==> src/rtl/seg14_pkg.sv <==
// Shared constants for the 14-segment scan decoder: glyph font, code values,
// digit count and FSM state type.
package seg14_pkg;

  localparam int unsigned NUM_DIGITS = 12;
  localparam int unsigned NUM_GLYPHS = 36;
  localparam logic [5:0]  CODE_BLANK = 6'd36;
  localparam logic [5:0]  CODE_UNK   = 6'd63;

  // Segment order per entry: a b c d e f | g1 g2 | h i j k l m (bit 13 = a).
  // Entry index is the character code: 0..9 digits, 10..35 letters A..Z.
  localparam logic [13:0] GLYPH [NUM_GLYPHS] = '{
    14'b111111_00_001001, 14'b011000_00_001000, 14'b110110_11_000000,
    14'b111100_01_000000, 14'b011001_11_000000, 14'b100101_10_000100,
    14'b101111_11_000000, 14'b100000_00_001010, 14'b111111_11_000000,
    14'b111101_11_000000, 14'b111011_11_000000, 14'b111100_01_010010,
    14'b100111_00_000000, 14'b111100_00_010010, 14'b100111_10_000000,
    14'b100011_10_000000, 14'b101111_01_000000, 14'b011011_11_000000,
    14'b100100_00_010010, 14'b011110_00_000000, 14'b000011_10_001100,
    14'b000111_00_000000, 14'b011011_00_101000, 14'b011011_00_100100,
    14'b111111_00_000000, 14'b110011_11_000000, 14'b111111_00_000100,
    14'b110011_11_000100, 14'b101101_11_000000, 14'b100000_00_010010,
    14'b011111_00_000000, 14'b000011_00_001001, 14'b011011_00_000101,
    14'b000000_00_101101, 14'b000000_00_101010, 14'b100100_00_001001
  };

  typedef enum logic {SYNC, CAPTURE} state_t;

  function automatic logic [3:0] onehot_idx(input logic [NUM_DIGITS-1:0] s);
    onehot_idx = '0;
    for (int unsigned i = 0; i < NUM_DIGITS; i++)
      if (s[i]) onehot_idx = 4'(i);
  endfunction

endpackage

==> src/rtl/seg14_glyph_decode.sv <==
// Combinational full-pattern match of a 14-segment glyph to a 6-bit character code.
module seg14_glyph_decode
  import seg14_pkg::*;
(
  input  logic [13:0] pattern,
  output logic [5:0]  code
);

  always_comb begin
    code = CODE_UNK;
    if (pattern == '0) code = CODE_BLANK;
    for (int unsigned i = 0; i < NUM_GLYPHS; i++)
      if (pattern == GLYPH[i]) code = 6'(i);
  end

endmodule

==> src/rtl/seg14_scan_decoder.sv <==
// Decodes a 12-digit multiplexed 14-segment scan bus into a frame buffer of codes.
// Define SEG14_ERRCNT_EN to add the saturating err_count output.
module seg14_scan_decoder
  import seg14_pkg::*;
(
  input  logic        clk,
  input  logic        rst_n,
  input  logic [11:0] sel,
  input  logic [13:0] segm,
  input  logic [3:0]  rd_addr,
  output logic [5:0]  rd_data,
  output logic        frame_done,
  output logic        frame_unk,
  output logic        seq_err,
  output logic [7:0]  frame_count
`ifdef SEG14_ERRCNT_EN
  ,
  output logic [7:0]  err_count
`endif
);

  logic [11:0] sel_q, last_sel;
  logic [13:0] segm_q;
  state_t      state, state_n;
  logic [3:0]  idx, idx_n, hot;
  logic [5:0]  code;
  logic [5:0]  shadow  [NUM_DIGITS];
  logic [5:0]  visible [NUM_DIGITS];
  logic        store, commit, err, unk;

  seg14_glyph_decode u_dec (.pattern(segm_q), .code(code));

  assign hot = onehot_idx(sel_q);

  always_comb begin
    state_n = state;
    idx_n   = idx;
    store   = 1'b0;
    commit  = 1'b0;
    err     = 1'b0;
    if (sel_q != '0 && sel_q != last_sel) begin
      if ((sel_q & (sel_q - 12'd1)) != '0) begin
        err     = 1'b1;
        state_n = SYNC;
        idx_n   = '0;
      end else if (state == SYNC) begin
        if (hot == 4'd0) begin
          store   = 1'b1;
          idx_n   = 4'd1;
          state_n = CAPTURE;
        end
      end else if (hot == idx) begin
        store = 1'b1;
        if (idx == 4'(NUM_DIGITS - 1)) begin
          commit = 1'b1;
          idx_n  = '0;
        end else begin
          idx_n = idx + 4'd1;
        end
      end else begin
        // Out-of-order digit; a digit-0 sample doubles as the start of a new frame.
        err = 1'b1;
        if (hot == 4'd0) begin
          store = 1'b1;
          idx_n = 4'd1;
        end else begin
          state_n = SYNC;
          idx_n   = '0;
        end
      end
    end
  end

  always_comb begin
    unk = (code == CODE_UNK);
    for (int unsigned i = 0; i < NUM_DIGITS - 1; i++)
      if (shadow[i] == CODE_UNK) unk = 1'b1;
  end

  always_ff @(posedge clk or negedge rst_n) begin
    if (!rst_n) begin
      state <= SYNC;
      idx   <= '0;
    end else begin
      state <= state_n;
      idx   <= idx_n;
    end
  end

  always_ff @(posedge clk or negedge rst_n) begin
    if (!rst_n) begin
      sel_q       <= '0;
      segm_q      <= '0;
      last_sel    <= '0;
      frame_done  <= 1'b0;
      seq_err     <= 1'b0;
      frame_unk   <= 1'b0;
      frame_count <= '0;
      for (int unsigned i = 0; i < NUM_DIGITS; i++) begin
        shadow[i]  <= CODE_BLANK;
        visible[i] <= CODE_BLANK;
      end
    end else begin
      sel_q      <= sel;
      segm_q     <= segm;
      if (sel_q != '0) last_sel <= sel_q;
      frame_done <= commit;
      seq_err    <= err;
      if (store) shadow[hot] <= code;
      if (commit) begin
        for (int unsigned i = 0; i < NUM_DIGITS - 1; i++)
          visible[i] <= shadow[i];
        visible[NUM_DIGITS-1] <= code;
        frame_unk   <= unk;
        frame_count <= frame_count + 8'd1;
      end
    end
  end

`ifdef SEG14_ERRCNT_EN
  always_ff @(posedge clk or negedge rst_n) begin
    if (!rst_n)
      err_count <= '0;
    else if (err && err_count != 8'hFF)
      err_count <= err_count + 8'd1;
  end
`endif

  always_comb begin
    rd_data = CODE_UNK;
    if (rd_addr < 4'(NUM_DIGITS)) rd_data = visible[rd_addr];
  end

endmodule

==> config.mk <==
export PLATFORM = ihp-sg13g2
export DESIGN_NAME = seg14_scan_decoder
export DESIGN_NICKNAME = d
export VERILOG_FILES = /design/src/rtl/seg14_pkg.sv /design/src/rtl/seg14_glyph_decode.sv /design/src/rtl/seg14_scan_decoder.sv
export SDC_FILE = /design/constraint.sdc
export NUM_CORES = 1
export LEC_CHECK = 0
export ABC_CLOCK_PERIOD_IN_PS = 3500
export BUFFER_PORTS_ARGS = -buffer_cell sg13g2_buf_2
export CORE_ASPECT_RATIO = 1.2
export CORE_MARGIN = 24
export CORE_UTILIZATION = 27
export DETAILED_ROUTE_END_ITERATION = 6
export PLACE_DENSITY_LB_ADDON = 0.3
export SYNTH_ARGS = -nofsm -noshare
export SYNTH_HDL_FRONTEND = slang
export SYNTH_SLANG_ARGS = --single-unit
==> constraint.sdc <==
create_clock -name clk -period 3.5 [get_ports clk]
set_clock_uncertainty 0.2 [all_clocks]
set_input_delay 1.05 -clock clk [delete_from_list [all_inputs] [get_ports clk]]
set_output_delay 1.05 -clock clk [all_outputs]
set_load 0.005 [all_outputs]
==> metrics.cfg, run 1 <==
[timing]
timing.final.max_slew_violations = 0
timing.final.hold_violations = 0
worstMarginPinSlew_ns = 0.556
setup_repair_after_global_routing_missed_its_margin = false
final.min_clock_period_ns = 3.21
relSlewSlack_pct = 77.8
post-route-worst-setup-slack_ns = 0.292
timing.fmax_mhz = 312
post-route-period-util_pct = 91.7
fanout_violations = 1
final.setup.tns_ns = 0
worst_slack_on_hold_paths_ns = 0.0850
setup_viol_count_final = 0

[drt]
route.detailed.vias_per_inst = 7.13
per_cell_routed_wire_length_um = 35.3
route.detailed.drc = 0
route.vias.total = 7164
routed_wl_um = 35500
firstDrtPassIters = 5
ant_nets = 0
drt_first_iter_violations = 396

[synthesis]
synth.yosys.seq_area_share_pct = 52.7
synthesized_area_mm2 = 0.0178
yosys.area.top_type = sg13g2_dfrbpq_1
ys_ff_latch = 192
synth_largest_type_area_fraction_pct = 52.7
syn_avg_cell_area_um2 = 19.6
ys.flop_type = sg13g2_dfrbpq_1
synth_warn = 1
top_post_synthesis_cells_by_area = sg13g2_dfrbpq_1, sg13g2_mux2_1, sg13g2_o21ai_1
synth.lib_cells_used.distinct = 38
syn_inst_count = 909
synth.net_count = 941

[clock_network]
post_cts_hold_buffers = 0
cts-buffers-inserted = 49
cts_root_buf = sg13g2_buf_8
clkTransAtPathRegs_ns = 0.03
cts_setup_buffers = 0
numClockSinks = 192
cts_tree = done
cts-htree-levels = 5
cts_resized = 0
clk_latency_ns = 0.38
cts.path.max_buffers = 3

[grt]
first_global_vias = 7524
grt_use_metal2_pct = 12.2
top_usage_layer = Metal2
maximum_number_of_pins_on_one_net_before_global_route_repair = 17
antenna_violations_before_repair = 0
global_route_wire_length_before_repair_um = 54300
overflow_after_grt = 0
global_route_track_usage_on_metal4_pct = 0.0738
gr-usage-metal3_pct = 8.30
combined_global_route_utilization_of_all_metal_layers_pct = 5.05

[placement]
dp.cells = 956
routabilityCongestion = 0.495
post-place-ws_ns = 0.281
place_hpwl_um = 28100
port_buffers = 48
placed_area_mm2 = 0.0179

[layout]
fraction_of_layout_instances_using_a_drive_strength_above_1_pct = 12.0
layout.cell_area.non_filler_mm2 = 0.0194
area_delta_synth_final_pct = 8.85
final_non_filler_cell_total = 1005
antenna_cells = 0
nNetsFinal = 1039

[critical_path]
timing.critical_path.max_delay_family = buffers and inverters
cp.buffers_inverters = 3
cell_repeated_most_along_the_worst_path = sg13g2_buf_2
crit_start = rd_addr[2]
r2r_start = sel_q[10]
crit_path_start_kind = primary input
slowest_delay_ns = 0.24
setup.worst_path.end_class = primary output
worst_ep_arrival_time_ns = 1.96
worst_ep_required_time_ns = 2.25
critPathMaxFanout = 7
critical_path.cell_chain = buf_2, buf_4, mux4_1, mux2_1, o21ai_1, buf_2
criticalPathCategory = primary input to primary output
critPathSlowestCell = sg13g2_mux4_1

[worst_hold_path]
holdCritPathClass = register to register
holdCritStartpoint = frame_count[7]

[die]
num_io_pins = 49
floorplan.initialDensity_pct = 27.6
num_tap_cells = 0
rows = 73
fp.dieArea_mm2 = 0.0932
die_y_um = 330
die_w_um = 283
coreArea_mm2 = 0.0646

[power]
leakage_nw = 2930
power_density_mw_per_mm2 = 267
max-vdd-ir-drop_uv = 2180

[run]
max_cap_violations = 0

[status]
violations_in_the_final_reports = fanout limit
outcome = finished with violations

==> final cells by class <==
class                           count  area, µm²
Fill cell                        4241      45200
Sequential cell                   192       9410
Clock buffer                       49       1500
Timing Repair Buffer              135       1100
Multi-Input combinational cell    613       7330
Inverter                           16       88.9
==> power by group <==
group          internal, mW  switching [mW]  total, mW
Sequential             2.97          0.0186       2.99
Combinational        0.0661          0.0926      0.159
Clock                  1.36           0.686       2.04
==> cell families (layout without fill, tap and decap cells) <==
family | count (synthesis) | after routing | synth area share, %
XOR/XNOR | 23 | 23 | 1.87
AO/OA/AOI/OAI | 126 | 126 | 7.10
flip-flops | 192 | 192 | 52.7
AND/OR/NAND/NOR | 352 | 352 | 18.7
multiplexers | 112 | 112 | 13.4
buffers and inverters | 104 | 200 | 6.24
==> per-stage QoR <==
stage	power, mW	util (%)
after global placement	3.18	27.7
after CTS	5.22	30.1
after detailed placement	3.18	27.7
final	5.20	30.1
after floorplan	3.12	-
after global routing	5.33	30.1
==> registers in the layout (all words and copies together), names as in the netlist <==
signal / cells
visible: 72
frame_count: 8
last_sel: 12
frame_done: 1
segm_q: 14
frame_unk: 1
state: 1
shadow: 66
sel_q: 12
seq_err: 1
idx: 4
==> final timing paths <==
check | end | slack [ns] | depth (start not counted)
worst max-delay path | rd_data[2] | 0.29 | 6
worst min-delay path | frame_count[7] | 0.08 | 1
worst max register to register | visible[66] | 0.93 | 9
worst min register to register | frame_count[7] | 0.08 | 1
max in group asynchronous | visible[66] | 1.62 | 4
min in group asynchronous | shadow[33] | 0.75 | 1
==> layout by cell type (no fill, tap or decap), types with 8 or more instances in the layout <==
| cell | synthesis | routed |
|---|---|---|
| sg13g2_buf_8 | 13 | 33 |
| sg13g2_buf_16 | 1 | 16 |
| sg13g2_nand4_1 | 52 | 52 |
| sg13g2_or2_1 | 9 | 9 |
| sg13g2_buf_1 | 32 | 77 |
| sg13g2_nor2_1 | 39 | 39 |
| sg13g2_mux2_1 | 94 | 94 |
| sg13g2_mux4_1 | 18 | 18 |
| sg13g2_or4_1 | 11 | 11 |
| sg13g2_and2_1 | 14 | 14 |
| sg13g2_a21o_1 | 19 | 19 |
| sg13g2_xnor2_1 | 15 | 15 |
| sg13g2_dfrbpq_1 | 192 | 192 |
| sg13g2_nor2b_1 | 17 | 17 |
| sg13g2_nor3_1 | 34 | 34 |
| sg13g2_buf_2 | 31 | 55 |
| sg13g2_inv_1 | 15 | 15 |
| sg13g2_a22oi_1 | 10 | 10 |
| sg13g2_a21oi_1 | 14 | 14 |
| sg13g2_nand3_1 | 31 | 31 |
| sg13g2_nand2_1 | 77 | 77 |
| sg13g2_nor4_1 | 27 | 27 |
| sg13g2_o21ai_1 | 76 | 76 |
| sg13g2_xor2_1 | 8 | 8 |
| sg13g2_nand2b_1 | 11 | 11 |
==> routing by layer <==
metal / up-vias / share of wire, % / routed length [µm]
Metal1: 3628 / - / -
Metal2: 3367 / 51 / 18100
Metal3: 164 / 46 / 16200
Metal4: 5 / 3.1 / 1100
Metal5: - / 0.070 / 25
==> synthesized netlist by cell type, types with 19 or more instances <==
master and number:
sg13g2_a21o_1 19, sg13g2_buf_1 32, sg13g2_buf_2 31, sg13g2_dfrbpq_1 192, sg13g2_mux2_1 94, sg13g2_nand2_1 77
sg13g2_nand3_1 31, sg13g2_nand4_1 52, sg13g2_nor2_1 39, sg13g2_nor3_1 34, sg13g2_nor4_1 27, sg13g2_o21ai_1 76
Note: power is estimated with default switching activity, not from simulation.
==> inputs of run 2 (changes only) <==
Settings changed: CELL_PAD_IN_SITES_DETAIL_PLACEMENT from default to 1, CELL_PAD_IN_SITES_GLOBAL_PLACEMENT from default to 1, CTS_BUF_LIST from default to sg13g2_buf_4 sg13g2_buf_8, PLACE_DENSITY_LB_ADDON 0.3 to 0.1.
==> run 2 against run 1 <==
  * The flow still finishes with violations (fanout limit)
  * Flip-flop and latch count is the same
  * Utilization fell by 0.37 points
  * First-iteration DRC count fell by 24%
  * Final cell count increased by 1.4%
  * Non-clock buffer count increased by 14
  * Critical path depth is 1 higher
  * Die area unchanged
  * Via count rose by 1.0%
  * Register-to-register slack worse by 0.06 ns
  * Combinational power rose by 4%
  * Global-route usage rose by 0.78 points
  * Clock power shrank 19%
==> metrics.cfg, run 2 (synthesis results as in run 1) <==
[critical_path]
cell_repeated_most_along_the_worst_path = sg13g2_buf_2  ; unchanged
slowest_delay_ns = 0.28  ; was 0.24 ns
worst_ep_arrival_time_ns = 2.03  ; was 1.96 ns
crit_path_start_kind = primary input  ; unchanged
critPathMaxFanout = 6  ; was 7
setup.worst_path.end_class = primary output  ; unchanged
worst_ep_required_time_ns = 2.25  ; about the same
critPathSlowestCell = sg13g2_mux4_1  ; unchanged
timing.critical_path.max_delay_family = buffers and inverters  ; unchanged
critical_path.cell_chain = buf_2, buf_1, mux4_1, nor2b_1, a21oi_1, o21ai_1, buf_2  ; was buf_2, buf_4, mux4_1, mux2_1, o21ai_1, buf_2
cp.buffers_inverters = 3  ; unchanged
criticalPathCategory = primary input to primary output  ; unchanged

[worst_hold_path]
holdCritPathClass = register to register  ; unchanged

[status]
violations_in_the_final_reports = fanout limit  ; unchanged
outcome = finished with violations  ; unchanged

[layout]
registers.top_by_ff_count = visible  ; unchanged
antenna_cells = 0  ; unchanged
layout.cells.most_common = sg13g2_dfrbpq_1  ; unchanged
mostFrequentLayoutCells = sg13g2_dfrbpq_1, sg13g2_mux2_1, sg13g2_buf_1  ; was sg13g2_dfrbpq_1, sg13g2_mux2_1, sg13g2_nand2_1, sg13g2_buf_1, sg13g2_o21ai_1
nNetsFinal = 1053  ; was 1039
area_delta_synth_final_pct = 7.51  ; was 8.85%
largest_register_ffs = 72  ; unchanged
finish.utilization_pct = 29.7  ; was 30.1%
reg_top3 = visible (72), shadow (66), segm_q (14)  ; unchanged
fraction_of_layout_instances_using_a_drive_strength_above_1_pct = 12.3  ; was 12.0%

[drt]
route.vias.total = 7237  ; was 7164
routed_wl_um = 40800  ; was 35500 µm
ant_nets = 0  ; unchanged
route.detailed.drc = 0  ; unchanged
firstDrtPassIters = 4  ; was 5
drt_first_iter_violations = 299  ; was 396
route.detailed.vias_per_inst = 7.10  ; was 7.13
per_cell_routed_wire_length_um = 40.1  ; was 35.3 µm

[clock_network]
cts_resized = 0  ; unchanged
cts_root_buf = sg13g2_buf_8  ; unchanged
cts.path.max_buffers = 3  ; unchanged
cts_tree = done  ; unchanged
cts_setup_buffers = 0  ; unchanged
clkTransAtPathRegs_ns = 0.03  ; about the same
cts-buffers-inserted = 49  ; unchanged
numClockSinks = 192  ; unchanged
clk_latency_ns = 0.31  ; was 0.38 ns
cts-htree-levels = 5  ; unchanged
post_cts_hold_buffers = 0  ; unchanged

[die]
num_tap_cells = 0  ; unchanged
die_w_um = 283  ; unchanged
fp.dieArea_mm2 = 0.0932  ; unchanged
rows = 73  ; unchanged
floorplan.initialDensity_pct = 27.6  ; unchanged
die_y_um = 330  ; unchanged
num_io_pins = 49  ; unchanged
coreArea_mm2 = 0.0646  ; unchanged

[grt]
maximum_number_of_pins_on_one_net_before_global_route_repair = 17  ; unchanged
first_global_vias = 7942  ; was 7524
combined_global_route_utilization_of_all_metal_layers_pct = 5.82  ; was 5.05%
global_route_wire_length_before_repair_um = 60800  ; was 54300 µm
overflow_after_grt = 0  ; unchanged
antenna_violations_before_repair = 0  ; unchanged

[power]
leakage_nw = 2860  ; was 2930 nW
power_density_mw_per_mm2 = 251  ; was 267 mW/mm²
max-vdd-ir-drop_uv = 4870  ; was 2180 µV

[timing]
timing.final.max_slew_violations = 0  ; unchanged
final.setup.tns_ns = 0  ; unchanged
timing.final.hold_violations = 0  ; unchanged
post-route-worst-setup-slack_ns = 0.222  ; was 0.292 ns
relSlewSlack_pct = 72.5  ; was 77.8%
timing.fmax_mhz = 305  ; was 312 MHz
setup_repair_after_global_routing_missed_its_margin = false  ; unchanged
fanout_violations = 1  ; unchanged
final.min_clock_period_ns = 3.28  ; was 3.21 ns
setup_viol_count_final = 0  ; unchanged
post-route-period-util_pct = 93.6  ; was 91.7%
worstMarginPinSlew_ns = 0.689  ; was 0.556 ns

[placement]
routabilityCongestion = 0.483  ; was 0.495
port_buffers = 48  ; unchanged
post-place-ws_ns = 0.200  ; was 0.281 ns
place_hpwl_um = 32400  ; was 28100 µm

[run]
max_cap_violations = 0  ; unchanged

-- run 2: changes by cell type in the layout (fill, tap and decap cells not counted), sizes merged --
cell,change
buf,+14
-- run 2: worst register-to-register path, delay by kind of cell, from the launching register on --
kind          cells  stage delay, ns
buf+inv           3            0.58
simple gates      5            1.35
flops             1            0.23
mux               1            0.15
-- run 2: power breakdown --
group | internal, mW | total [mW] | switching, mW
logic | 0.0673 | 0.165 | 0.0977
registers | 2.97 | 2.99 | 0.0185
clock network | 1.03 | 1.66 | 0.627
-- run 2: layout make-up --
cell class	instances	area, µm²
clock buffers	49	1160
fillers	4499	45400
inverters	16	88.9
multi-input cells	613	7330
flip-flops and latches	192	9410
repair buffers	149	1210
-- run 2: metal layers --
layer / wire [µm] / track usage, % / vias up / share of wire [%]
Metal1: - / - / 3668 / -
Metal2: 21900 / 14.5 / 3477 / 54
Metal4: 734 / 0 / 0 / 1.8
Metal3: 18200 / 9.34 / 92 / 45
Metal5: 0 / 0 / - / 0
-- run 2: worst paths after layout --
check                                      end  cells after the start            from  slack, ns
worst max register to register      visible[6]                      9        sel_q[9]       0.87
min in group asynchronous          last_sel[1]                      1           rst_n       0.84
worst min-delay path            frame_count[7]                      1  frame_count[7]       0.07
max in group asynchronous          visible[42]                      5           rst_n       1.50
worst min register to register  frame_count[7]                      1  frame_count[7]       0.07
worst max-delay path                rd_data[4]                      7      rd_addr[2]       0.22
-- run 2: through the flow --
stage,cells,cell area (µm²),power [mW],hold WS [ns]
4_1_cts,1019,19200,4.86,0.0806
6_report,1019,19200,4.81,0.0748
3_3_place_gp,970,18000,3.19,0.0717
5_1_grt,1019,19200,4.97,0.0879
2_1_floorplan,909,17800,3.12,0.0625
3_5_place_dp,970,18000,3.19,0.0731
==> inputs of run 3 (changes only) <==
==> constraint.sdc (replaced) <==
create_clock -name clk -period 3.5 [get_ports clk]
set_clock_uncertainty 0.2 [all_clocks]
set_input_delay 0.7 -clock clk [delete_from_list [all_inputs] [get_ports clk]]
set_output_delay 0.7 -clock clk [all_outputs]
set_load 0.005 [all_outputs]
==> run 3 against run 2 <==
  * The flow still finishes with violations (fanout limit)
  * Total power about the same
  * Worst hold slack lost 0.0012 ns
  * Flip-flop and latch count is the same
  * Wire length is 3.7% lower
  * Combinational power hardly changed
  * Non-clock buffer count decreased by 6
  * Design area down 0.19%
  * Critical path type unchanged
==> metrics.cfg, run 3 (synthesis results as in run 1) <==
[layout]
area_delta_synth_final_pct = 7.31  ; was 7.51%
antenna_cells = 0  ; unchanged
largest_register_ffs = 72  ; unchanged
registers.top_by_ff_count = visible  ; unchanged
nNetsFinal = 1047  ; was 1053
final_non_filler_cell_total = 1013  ; was 1019
reg_top3 = visible (72), shadow (66), segm_q (14)  ; unchanged
layout.cells.most_common = sg13g2_dfrbpq_1  ; unchanged
mostFrequentLayoutCells = sg13g2_dfrbpq_1, sg13g2_mux2_1, sg13g2_buf_1  ; unchanged
finish.utilization_pct = 29.6  ; was 29.7%
fraction_of_layout_instances_using_a_drive_strength_above_1_pct = 11.9  ; was 12.3%
layout.cell_area.non_filler_mm2 = 0.0192  ; about the same

[placement]
place_hpwl_um = 30800  ; was 32400 µm
dp.cells = 964  ; was 970
port_buffers = 48  ; unchanged
post-place-ws_ns = 0.792  ; was 0.200 ns
routabilityCongestion = 0.478  ; was 0.483
placed_area_mm2 = 0.0180  ; about the same

[clock_network]
cts_tree = done  ; unchanged
post_cts_hold_buffers = 0  ; unchanged
cts.path.max_buffers = 3  ; unchanged
clkTransAtPathRegs_ns = 0.03  ; about the same
cts_resized = 0  ; unchanged
clk_latency_ns = 0.32  ; was 0.31 ns
cts-htree-levels = 5  ; unchanged
cts_root_buf = sg13g2_buf_8  ; unchanged
cts-buffers-inserted = 49  ; unchanged
numClockSinks = 192  ; unchanged
cts_setup_buffers = 0  ; unchanged

[grt]
overflow_after_grt = 0  ; unchanged
first_global_vias = 7807  ; was 7942
antenna_violations_before_repair = 0  ; unchanged
combined_global_route_utilization_of_all_metal_layers_pct = 5.63  ; was 5.82%
global_route_wire_length_before_repair_um = 59300  ; was 60800 µm
maximum_number_of_pins_on_one_net_before_global_route_repair = 17  ; unchanged

[timing]
timing.fmax_mhz = 371  ; was 305 MHz
final.setup.tns_ns = 0  ; unchanged
setup_repair_after_global_routing_missed_its_margin = false  ; unchanged
post-route-period-util_pct = 77.1  ; was 93.6%
worst_slack_on_hold_paths_ns = 0.0736  ; was 0.0748 ns
fanout_violations = 1  ; unchanged
final.min_clock_period_ns = 2.70  ; was 3.28 ns
timing.final.max_slew_violations = 0  ; unchanged
worstMarginPinSlew_ns = 0.555  ; was 0.689 ns
timing.final.hold_violations = 0  ; unchanged
setup_viol_count_final = 0  ; unchanged
post-route-worst-setup-slack_ns = 0.801  ; was 0.222 ns
relSlewSlack_pct = 77.9  ; was 72.5%

[critical_path]
critPathSlowestCell = sg13g2_buf_1  ; was sg13g2_mux4_1
cp.buffers_inverters = 4  ; was 3
worstSetupPathDepth = 7  ; unchanged
critical_path.cell_chain = buf_2, buf_1, buf_1, mux4_1, a21oi_1, o21ai_1, buf_2  ; was buf_2, buf_1, mux4_1, nor2b_1, a21oi_1, o21ai_1, buf_2
criticalPathCategory = primary input to primary output  ; unchanged
critPathMaxFanout = 6  ; unchanged
setup.worst_path.end_class = primary output  ; unchanged
slowest_delay_ns = 0.25  ; was 0.28 ns
timing.critical_path.max_delay_family = buffers and inverters  ; unchanged
worst_ep_arrival_time_ns = 1.80  ; was 2.03 ns
crit_path_start_kind = primary input  ; unchanged
worst_ep_required_time_ns = 2.60  ; was 2.25 ns
r2r_cells = 9  ; unchanged

[drt]
per_cell_routed_wire_length_um = 38.8  ; was 40.1 µm
dr_wl_metal4_um = 484  ; was 734 µm
drt_first_iter_violations = 337  ; was 299
drt-metal2-wl_um = 21300  ; was 21900 µm
ant_nets = 0  ; unchanged
route.detailed.drc = 0  ; unchanged
firstDrtPassIters = 4  ; unchanged
metal3RoutedLength_um = 17500  ; was 18200 µm
route.detailed.vias_per_inst = 7.02  ; was 7.10
routed_wl_um = 39300  ; was 40800 µm
route.vias.total = 7111  ; was 7237

[die]
fp.dieArea_mm2 = 0.0932  ; unchanged
die_y_um = 330  ; unchanged
rows = 73  ; unchanged
coreArea_mm2 = 0.0646  ; unchanged
die_w_um = 283  ; unchanged
num_tap_cells = 0  ; unchanged
floorplan.initialDensity_pct = 27.6  ; unchanged
num_io_pins = 49  ; unchanged

[power]
power_density_mw_per_mm2 = 252  ; was 251 mW/mm²
max-vdd-ir-drop_uv = 7070  ; was 4870 µV
leakage_nw = 2860  ; about the same
power_mw = 4.82  ; was 4.81 mW

[status]
violations_in_the_final_reports = fanout limit  ; unchanged
outcome = finished with violations  ; unchanged

[worst_hold_path]
whs_path_depth = 1  ; unchanged
holdCritPathClass = register to register  ; unchanged

[run]
max_cap_violations = 0  ; unchanged

-- run 3: changes by cell type in the layout (fill, tap and decap cells not counted), sizes merged --
cell  delta
buf      -6
-- run 3: power breakdown --
group / internal (mW) / switching [mW]
sequential: 2.97 / 0.0184
clock: 1.03 / 0.632
combinational: 0.0656 / 0.0993
total: 4.07 / 0.750
-- run 3: layout make-up --
| type | instances | area (µm²) |
|---|---|---|
| Inverter | 16 | 88.9 |
| Sequential cell | 192 | 9410 |
| Fill cell | 4528 | 45500 |
| Multi-Input combinational cell | 613 | 7330 |
| Clock buffer | 49 | 1160 |
| Timing Repair Buffer | 143 | 1170 |
-- run 3: path summary, 6_finish.rpt --
path / startpoint / endpoint / slack (ns)
min in group asynchronous: rst_n / sel_q[3] / 0.59
max reg2reg: sel_q[9] / shadow[19] / 0.95
min reg2reg: frame_count[7] / frame_count[7] / 0.07
max: rd_addr[2] / rd_data[3] / 0.80
min: frame_count[7] / frame_count[7] / 0.07
max in group asynchronous: rst_n / visible[0] / 1.82
-- run 3: worst register-to-register path, stage by stage, from the launching register on --
cell             delay (ns)
sg13g2_dfrbpq_1        0.20
sg13g2_buf_1           0.19
sg13g2_nor4_1          0.13
sg13g2_and2_1          0.16
sg13g2_and2_1          0.11
sg13g2_buf_1           0.14
sg13g2_nor4_1          0.31
sg13g2_buf_1           0.25
sg13g2_nand4_1         0.51
sg13g2_o21ai_1         0.19
-- run 3: per-layer routing --
layer / vias up / GRT usage [%] / share of wire [%]
Metal3: 68 / 8.96 / 45
Metal5: - / 0 / 0
Metal1: 3650 / - / -
Metal2: 3393 / 14.1 / 54
Metal4: 0 / 0 / 1.2
